## src/rtl/onehot_scan_decoder_if.sv

```systemverilog
// Control and result bundle for onehot_scan_decoder: select/mode inputs in,
// registered one-hot, index and status outputs back.
interface onehot_scan_decoder_if #(
  parameter int SEL_W = 3,
  parameter int OUT_W = 8
);
  logic             enable;
  logic             mode;
  logic [SEL_W-1:0] in;
  logic [OUT_W-1:0] out;
  logic [SEL_W-1:0] idx;
  logic             busy;
  logic             wrap;

  modport master (output enable, mode, in, input out, idx, busy, wrap);
  modport slave  (input enable, mode, in, output out, idx, busy, wrap);
endinterface

```

## src/rtl/onehot_scan_decoder.sv

```systemverilog
// Registered binary-to-one-hot decoder with an optional auto-scan mode.
// The scan state, dwell counter and wrap pulse exist only when ONEHOT_SCAN_DECODER_SCAN_EN is defined.
module onehot_scan_decoder #(
  parameter int SEL_W = 3,
  parameter int OUT_W = 8,
  parameter int DWELL = 4
) (
  input logic                  clk,
  input logic                  rst,
  onehot_scan_decoder_if.slave bus
);

`ifdef ONEHOT_SCAN_DECODER_SCAN_EN
  localparam int CNT_W = (DWELL > 1) ? $clog2(DWELL) : 1;
  typedef enum logic [1:0] {IDLE, DIRECT, SCAN} state_t;
`else
  localparam int unused_dwell = DWELL;
  typedef enum logic {IDLE, DIRECT} state_t;
`endif

  state_t           state, state_next;
  logic [OUT_W-1:0] out_r, out_next;
  logic [SEL_W-1:0] idx_r, idx_next;
  logic             busy_r, busy_next;
`ifdef ONEHOT_SCAN_DECODER_SCAN_EN
  logic             wrap_r, wrap_next;
  logic [CNT_W-1:0] cnt_r, cnt_next;
  logic [SEL_W-1:0] start, step;
`else
  logic             unused_mode;
`endif

  // Selects beyond OUT_W decode to all-zero rather than aliasing onto a real line.
  function automatic logic [OUT_W-1:0] onehot(input logic [SEL_W-1:0] v);
    logic [OUT_W-1:0] r;
    r = '0;
    for (int i = 0; i < OUT_W; i++)
      if (int'(v) == i) r[i] = 1'b1;
    return r;
  endfunction

  always_ff @(posedge clk or posedge rst) begin
    if (rst) begin
      state  <= IDLE;
      out_r  <= '0;
      idx_r  <= '0;
      busy_r <= 1'b0;
`ifdef ONEHOT_SCAN_DECODER_SCAN_EN
      wrap_r <= 1'b0;
      cnt_r  <= '0;
`endif
    end else begin
      state  <= state_next;
      out_r  <= out_next;
      idx_r  <= idx_next;
      busy_r <= busy_next;
`ifdef ONEHOT_SCAN_DECODER_SCAN_EN
      wrap_r <= wrap_next;
      cnt_r  <= cnt_next;
`endif
    end
  end

  always_comb begin
    state_next = IDLE;
    out_next   = '0;
    idx_next   = idx_r;
    busy_next  = 1'b0;
`ifdef ONEHOT_SCAN_DECODER_SCAN_EN
    wrap_next  = 1'b0;
    cnt_next   = '0;
    start      = (int'(bus.in) < OUT_W) ? bus.in : '0;
    step       = (int'(idx_r) == OUT_W - 1) ? '0 : idx_r + 1'b1;
`endif
    if (bus.enable) begin
      busy_next = 1'b1;
`ifdef ONEHOT_SCAN_DECODER_SCAN_EN
      if (bus.mode) begin
        state_next = SCAN;
        // Entering from IDLE or DIRECT restarts the sweep at the requested position.
        if (state != SCAN) begin
          idx_next = start;
          out_next = onehot(start);
        end else if (int'(cnt_r) == DWELL - 1) begin
          idx_next  = step;
          out_next  = onehot(step);
          wrap_next = (int'(idx_r) == OUT_W - 1);
        end else begin
          cnt_next = cnt_r + 1'b1;
          out_next = out_r;
        end
      end else
`endif
      begin
        state_next = DIRECT;
        idx_next   = bus.in;
        out_next   = onehot(bus.in);
      end
    end
  end

  assign bus.out  = out_r;
  assign bus.idx  = idx_r;
  assign bus.busy = busy_r;
`ifdef ONEHOT_SCAN_DECODER_SCAN_EN
  assign bus.wrap = wrap_r;
`else
  assign bus.wrap    = 1'b0;
  assign unused_mode = bus.mode;
`endif

endmodule

```

## src/flat_wrapper.sv

```systemverilog
// flat-port wrapper written by rule: the top's interface ports become plain ports
module onehot_scan_decoder_flat 
#(
  parameter int SEL_W = 3,
  parameter int OUT_W = 8,
  parameter int DWELL = 4
)
  (clk, rst, bus_enable, bus_mode, bus_in, bus_out, bus_idx, bus_busy, bus_wrap);
  onehot_scan_decoder_if #(.SEL_W(SEL_W), .OUT_W(OUT_W)) bus_i ();
  input logic clk;
  input logic rst;
  input wire logic [$bits(bus_i.enable)-1:0] bus_enable;
  input wire logic [$bits(bus_i.mode)-1:0] bus_mode;
  input wire logic [$bits(bus_i.in)-1:0] bus_in;
  output wire logic [$bits(bus_i.out)-1:0] bus_out;
  output wire logic [$bits(bus_i.idx)-1:0] bus_idx;
  output wire logic [$bits(bus_i.busy)-1:0] bus_busy;
  output wire logic [$bits(bus_i.wrap)-1:0] bus_wrap;
  assign bus_i.enable = bus_enable;
  assign bus_i.mode = bus_mode;
  assign bus_i.in = bus_in;
  assign bus_out = bus_i.out;
  assign bus_idx = bus_i.idx;
  assign bus_busy = bus_i.busy;
  assign bus_wrap = bus_i.wrap;
  onehot_scan_decoder #(.SEL_W(SEL_W), .OUT_W(OUT_W), .DWELL(DWELL)) u_core (.clk(clk), .rst(rst), .bus(bus_i));
endmodule
```

## config.mk

```make
export PLATFORM = asap7
export DESIGN_NAME = onehot_scan_decoder_flat
export DESIGN_NICKNAME = d
export VERILOG_FILES = /design/src/rtl/onehot_scan_decoder_if.sv /design/src/rtl/onehot_scan_decoder.sv /design/src/flat_wrapper.sv
export SDC_FILE = /design/constraint.sdc
export NUM_CORES = 1
export LEC_CHECK = 0
export BUFFER_PORTS_ARGS = -buffer_cell BUFx4_ASAP7_75t_R
export CAP_MARGIN = 20
export CORE_AREA = 1 1 5.1 5.3
export CORNER = TC
export CTS_BUF_LIST = BUFx4_ASAP7_75t_R
export CTS_CLUSTER_SIZE = 16
export DETAILED_ROUTE_END_ITERATION = 8
export DIE_AREA = 0 0 6.1 6.3
export PLACE_DENSITY_LB_ADDON = 0.25
export SYNTH_ARGS = -nofsm -noshare
export SYNTH_HDL_FRONTEND = slang
export SYNTH_SLANG_ARGS = --single-unit
```

## constraint.sdc

```tcl
# times in ps, capacitances in fF
create_clock -name clk -period 250 [get_ports clk]
set_input_delay 12.5 -clock clk [delete_from_list [all_inputs] [get_ports clk]]
set_output_delay 12.5 -clock clk [all_outputs]
set_load 3 [all_outputs]
```

==> metrics.cfg, run 1 <==
[die]
rows=15
die_width_um=6.10
start_util=0.436
dieHeight_um=6.30
ios=20
die_area_um2=38.4
core_area_um2=16.4

[global_routing]
grt_overflow_total=0
grt_start_max_net_pins=13
grt_pass1_wl_um=186
grt_pass1_vias=510
grtUsageTotal=0.0394

[clocking]
cts_buffers=3
cts_buffer_depth=2
clkLatencyLatePin_ps=48
clock-sinks=12
cts-root-buf=BUFx4
cts_setup_buffers=0
cts_resized=0
clk_pin_slew_ps=17
htree_levels=1
cts_tree=built

[pwr]
p_leak_nw=7.67
vdd_drop_max_uv=2430
power.total_uw=104
powerDensity_nw_per_um2=9550

[routing]
final_antenna_net_count=0
firstDrtPassIters=2
wl_um=110
drc=0
via_count=485
vias_per_cell=4.22
wl_per_cell_um=0.957
drt_iter0_drc=6

[worst_setup_path]
r2r_slack_ps=141
worstSetupStartpointType=register
r2r_end=u_core.bus.idx[1]
arrival_ps=152
path_class=reg2out
r2r_cells=2
cp_max_fo=2
r2r_start=u_core.bus.idx[1]
worst_ep_required_time_ps=238
worstSetupEndpointType=output port

[sta]
finalSetupTns_ps=0
setup_viol=0
tightestPinTransition_ps=98.2
slew_headroom=0.693
hold_violations=0
max_freq_mhz=6090
clock_skew_ps=0
maxSlewViolCount=0
min_period_over_period=0.657
rsz0062_at_grt=false
finalCriticalPeriod_ps=164
fin_hold_ws_ps=7.83

[finish]
n_antenna_cell=0
layout.nets=93
drive_above_1_share=0.447
layout_commonest_cell=BUFx4
final_cell_mix=BUFx4, INVx1, DFFASRHQNx1, TIEHIx1, BUFx2
area_growth_pct=52.7

[job]
max_cap_viol_count=0

[worst_hold_path]
worstHoldPathCells=3
hp-class=in2reg
hold_start=bus_in[0]
holdPathEnd=u_core.bus.out[1]

[logic_synthesis]
synth-seq-area-share=0.635
syn_inst=48
synth_warnings=1
ys_ff_latch=12
yosys.area.top_type=DFFASRHQNx1
syn-cell-area_um2=7.16
synthTopCellsByArea=DFFASRHQNx1, INVx1, AND4x2
ys_types=15
avgSynthCellArea_um2=0.149
synth_top_cell_area_share=0.635

[placement]
gp_congestion=0.483
hpwlAfterDp_um=83.1
port_buffers=17

[run_status]
outcome=completed

[timing repair]
| action | in CTS | in global routing |
|---|---|---|
| hold endpoints to repair | 21 | 0 |
| hold buffers | 7 | 0 |
| setup endpoints to repair | 0 | 0 |
[report_power, final]
group | switching [mW] | internal (mW) | leakage [nW]
clock network | 0.0189 | 0.0226 | 0.409
registers | 0.000896 | 0.0407 | 1.91
logic | 0.0114 | 0.00989 | 5.36
[area by class of cell]
cell class	count	area, µm²
clock inverters	1	0.0583
clock buffers	3	0.306
multi-input cells	15	1.56
tie cells	13	0.569
fillers	95	5.47
well taps	30	0.875
inverters	17	0.773
flip-flops and latches	12	4.55
repair buffers	24	2.25
[critical path: stages (launching register included)]
cell,delay [ps]
DFFASRHQNx1,64
INVx1,13
BUFx4,27
[metal layers]
metal,wire length [µm],track usage
M6,0,0
M3,56,0.0773
M5,8,0.0283
M4,13,0.0287
M2,31,0.0610
M7,0,0
[per-stage QoR]
step,std cells,util,setup slack [ps],instance area (µm²)
3_3_place_gp,104,0.613,133,10.1
2_1_floorplan,59,-,130,7.64
6_report,115,0.667,85.7,10.9
5_1_grt,115,0.667,81.9,10.9
3_5_place_dp,104,0.613,132,10.1
4_1_cts,115,0.667,85.2,10.9
[logic make-up (layout without fill, tap and decap cells)]
group	count (synthesis)	count (layout)	synth area share
buffers and inverters	19	45	0.134
DFF	12	12	0.635
and+or+nand+nor	12	12	0.173
AOI/OAI and AO/OA	3	3	0.0448
other	2	13	0.0122
[state kept, by name, indices dropped and copies added (netlist names)]
signal / flops
u_core.bus.idx: 3
u_core.bus.out: 8
u_core.bus.busy: 1
[worst max-delay path by stage]
stage,from,end,slack [ps],cells past startpoint
after floorplan,u_core.bus.idx[1],u_core.bus.idx[1],130,2
after global placement,bus_in[0],u_core.bus.out[4],133,4
after detailed placement,bus_in[0],u_core.bus.out[2],132,4
after CTS,u_core.bus.idx[0],bus_idx[0],85,2
after global routing,u_core.bus.idx[0],bus_idx[0],82,2
final,u_core.bus.idx[0],bus_idx[0],86,2
[cell usage after synthesis]
master,instances
AND3x1,2
BUFx4f,1
AND4x2,3
NOR2x1,1
AND3x2,3
NAND2x1,2
AND2x4,1
DFFASRHQNx1,12
INVx1,16
BUFx2,1
OA21x2,2
TIEHIx1,1
AOI21x1,1
TIELOx1,1
INVx3,1
(Power assumes the default switching activity.)
==> run 2: changes to the inputs <==
==> constraint.sdc (replaced) <==
# times in ps, capacitances in fF
create_clock -name clk -period 160 [get_ports clk]
set_input_delay 8 -clock clk [delete_from_list [all_inputs] [get_ports clk]]
set_output_delay 8 -clock clk [all_outputs]
set_load 3 [all_outputs]
==> metrics.cfg, run 2 (synthesis gave the netlist of run 1 again) <==
[global_routing]
grt_pass1_wl_um=186
grt_pass1_vias=490
grt_overflow_total=0
grt_start_max_net_pins=13
grtUsageTotal=0.0402

[pwr]
comb_power_share=0.211
vdd_drop_max_uv=3050
p_sw_frac=0.302
power.switching_uw=50.0
power_frac_seq=0.394
powerDensity_nw_per_um2=14900
power.share.clock=0.395
power.total_uw=165
p_leak_nw=7.96
internal_power_uw=115

[routing]
wl_um=111
final_antenna_net_count=0
drc=0
vias_per_cell=4.21
wl_per_cell_um=0.949
drt_iter0_drc=0
firstDrtPassIters=1
via_count=493

[placement]
gp_congestion=0.483
hpwlAfterDp_um=84.5
pre_cts_ws_ps=46.8
placedCellCount=104
placed_area_um2=10.1
port_buffers=17

[finish]
largest_reg_flops=8
final_cell_mix=BUFx4, INVx1, DFFASRHQNx1, TIEHIx1, BUFx2
drive_above_1_share=0.471
postLayoutCellArea_um2=11.1
final_cells=117
n_antenna_cell=0
area_growth_pct=55.6
layout.nets=95
layout_commonest_cell=BUFx4

[worst_setup_path]
worstSetupStartpointType=register
arrival_ps=148
path_class=reg2out
r2r_start=u_core.bus.idx[0]
cp_max_fo=2
worst_ep_required_time_ps=152
startpoint=u_core.bus.idx[1]
worstSetupEndpointType=output port

[worst_hold_path]
hp-class=in2async

[sta]
tightestPinTransition_ps=99.8
finalCriticalPeriod_ps=156
clock_skew_ps=0
setup_viol=0
min_period_over_period=0.976
hold_violations=0
maxSlewViolCount=0
slew_headroom=0.688
rsz0062_at_grt=false
finalWorstSetupSlack_ps=3.81
max_freq_mhz=6400
finalSetupTns_ps=0

[clocking]
clkLatencyLatePin_ps=48
cts-root-buf=BUFx4
clk_pin_slew_ps=17
clock-sinks=12
cts_buffers=3
cts_tree=built
cts_buffer_depth=2
htree_levels=1

[die]
die_area_um2=38.4
core_area_um2=16.4
dieHeight_um=6.30
rows=15
die_width_um=6.10
ios=20
start_util=0.436

[run_status]
outcome=completed

[job]
max_cap_viol_count=0

[run 2: timing repair]
item,CTS,global route
gates resized for setup,2,1
hold endpoints to repair,24,0
hold buffers,8,0
setup buffers,0,1
endpoints found under the setup margin,2,2
[run 2: path summary, 6_finish.rpt]
check                               endpoint  slack [ps]  depth (start not counted)
min                        u_core.bus.out[1]           4                          3
min in group clk           u_core.bus.out[0]           4                          4
min reg2reg                u_core.bus.idx[0]          71                          2
max                               bus_idx[1]           4                          2
max reg2reg                u_core.bus.idx[0]          47                          2
max in group asynchronous  u_core.bus.idx[1]         134                          3
[run 2: power groups by stage]
stage	Clock, mW	Sequential, mW	Combinational, mW
6_report	0.0654	0.0651	0.0349
5_1_grt	0.0685	0.0652	0.0364
4_1_cts	0.0659	0.0651	0.0339
3_5_place_dp	0	0.0665	0.0307
3_3_place_gp	0	0.0665	0.0304
2_1_floorplan	0	0.0664	0.0186
[run 2: final cells by class]
| class | instances | area (µm²) |
|---|---|---|
| clock inverters | 1 | 0.0583 |
| inverters | 17 | 0.787 |
| clock buffers | 3 | 0.306 |
| repair buffers | 26 | 2.43 |
| flip-flops and latches | 12 | 4.55 |
| multi-input cells | 15 | 1.56 |
| fillers | 93 | 5.26 |
| tie cells | 13 | 0.569 |
| well taps | 30 | 0.875 |
[run 2: layer usage]
layer,track usage,vias up,routed length (µm)
M7,0,-,0
M6,0,0,0
M5,0.0359,0,10
M4,0.0287,15,14
M3,0.0749,27,53
M2,0.0608,250,32
M1,-,201,-
[run 2: per-stage QoR]
stage | util | hold slack [ps]
3_3_place_gp | 0.613 | 29.9
2_1_floorplan | - | -2.38
6_report | 0.679 | 3.87
5_1_grt | 0.679 | 3.91
3_5_place_dp | 0.613 | 30.0
4_1_cts | 0.673 | 4.14
[run 2: worst max-delay path, cell delays in order, from the launching register on]
cell,delay (ps)
DFFASRHQNx1,55
INVx1,15
BUFx4,29
==> run 3: changes to the inputs <==
--- a/config.mk
+++ b/config.mk
@@ -17,3 +17,4 @@
 export SYNTH_ARGS = -nofsm -noshare
 export SYNTH_HDL_FRONTEND = slang
 export SYNTH_SLANG_ARGS = --single-unit
+export TNS_END_PERCENT = 30
==> constraint.sdc (replaced) <==
# times in ps, capacitances in fF
create_clock -name clk -period 160 [get_ports clk]
set_input_delay 32 -clock clk [delete_from_list [all_inputs] [get_ports clk]]
set_output_delay 32 -clock clk [all_outputs]
set_load 3 [all_outputs]
==> metrics.cfg, run 3 (synthesis gave the netlist of run 1 again) <==
[run_status]
outcome=complete, but fails checks
violations=setup timing

[clocking]
cts_tree=built
cts_buffer_depth=2
clk_pin_slew_ps=17
htree_levels=1
cts-root-buf=BUFx4
clock-sinks=12
cts_buffers=3
clkLatencyLatePin_ps=48

[placement]
gp_congestion=0.483
port_buffers=17
hpwlAfterDp_um=83.1
placedCellCount=104

[die]
die_width_um=6.10
die_area_um2=38.4
rows=15
dieHeight_um=6.30
core_area_um2=16.4
start_util=0.436
ios=20

[sta]
finalSetupTns_ps=-129
finalCriticalPeriod_ps=177
maxSlewViolCount=0
rsz0062_at_grt=true
fin_hold_ws_ps=10.7
slew_headroom=0.691
clock_skew_ps=0
min_period_over_period=1.11
max_freq_mhz=5640
finalWorstSetupSlack_ps=-17.4
hold_violations=0
setup_viol=12
tightestPinTransition_ps=98.8

[worst_hold_path]
hp-class=in2reg
worstHoldPathCells=2

[finish]
regArea_um2=4.55
drive_above_1_share=0.438
utilization=0.679
final_cell_mix=INVx1, BUFx6f, DFFASRHQNx1, TIEHIx1, BUFx4
n_fill_cell=97
area_growth_pct=55.6
n_antenna_cell=0
layout.nets=88
final_cells=110
largest_reg_flops=8
multi_input_area_um2=1.56
layout_commonest_cell=INVx1

[routing]
firstDrtPassIters=2
drc=0
drt_iter0_drc=6
wl_um=107
vias_per_cell=4.29
via_count=472
wl_per_cell_um=0.973
final_antenna_net_count=0

[worst_setup_path]
worstSetupEndpointType=output port
path_depth=2
cpMaxStageDelayCell=DFFASRHQNx1
path_buf_inv=2
cpPeakStageDelay_ps=62
arrival_ps=145
cp_max_fo=2
r2r_slack_ps=46
r2r_cells=2
cpLargestDelayFamily=flip-flops
path_class=reg2out
crit_path_cell_trace=INVx1 -> BUFx6f
worstSetupStartpointType=register
worst_ep_required_time_ps=128

[pwr]
power.total_uw=166
powerDensity_nw_per_um2=14900
vdd_drop_max_uv=3810
p_leak_nw=8.92

[job]
max_cap_viol_count=0

[global_routing]
grt_start_max_net_pins=13
grt_pass1_vias=463
grt_overflow_total=0
grt_pass1_wl_um=180
grtUsageTotal=0.0383

run 3: per-layer routing:
| layer | global-route usage | wire (µm) |
|---|---|---|
| M2 | 0.0618 | 34 |
| M3 | 0.0757 | 54 |
| M4 | 0.0264 | 11 |
| M5 | 0.0250 | 6 |
| M6 | 0 | 0 |
| M7 | 0 | 0 |
run 3: final timing paths:
kind                                endpoint               from
max                               bus_idx[0]  u_core.bus.idx[0]
min                        u_core.bus.out[1]          bus_in[0]
max reg2reg                u_core.bus.idx[1]  u_core.bus.idx[1]
min reg2reg                u_core.bus.idx[0]  u_core.bus.idx[0]
max in group asynchronous  u_core.bus.out[7]                rst
min in group asynchronous  u_core.bus.out[0]                rst
run 3: repair_timing:
| item | 4_1_cts | 5_1_grt |
|---|---|---|
| setup endpoints to repair | 12 | 12 |
| setup buffers | 0 | 1 |
| hold buffers | 0 | 1 |
| endpoints found under the hold margin | 0 | 1 |
| cloned | 0 | 0 |
| gates resized for setup | 25 | 1 |
run 3: worst reg2reg max path, stage by stage (launching register included):
cell	delay, ps
DFFASRHQNx1	61
INVx2	15
OA21x2	23
run 3: area by class of cell:
type / instances / share of cell area
tap: 30 / 0.0785
clock inverter: 1 / 0.00524
tie: 13 / 0.0510
timing repair buffer: 19 / 0.217
inverter: 17 / 0.0720
clock buffer: 3 / 0.0275
sequential: 12 / 0.408
multi-input combinational: 15 / 0.140
run 3: per-stage QoR:
stage | setup WS (ps) | cell area, µm²
global placement | 23.1 | 10.1
CTS | -20.9 | 11.0
finish | -17.4 | 11.1
detailed placement | 22.2 | 10.1
floorplan | 40.5 | 7.64
global route | -21.6 | 11.1
run 3: power by group:
| part | internal [mW] | switching (mW) | leakage [nW] | total [mW] |
|---|---|---|---|---|
| logic | 0.0174 | 0.0186 | 6.61 | 0.0361 |
| registers | 0.0637 | 0.00162 | 1.91 | 0.0653 |
| clock network | 0.0352 | 0.0291 | 0.409 | 0.0643 |
| total | 0.116 | 0.0493 | 8.92 | 0.166 |
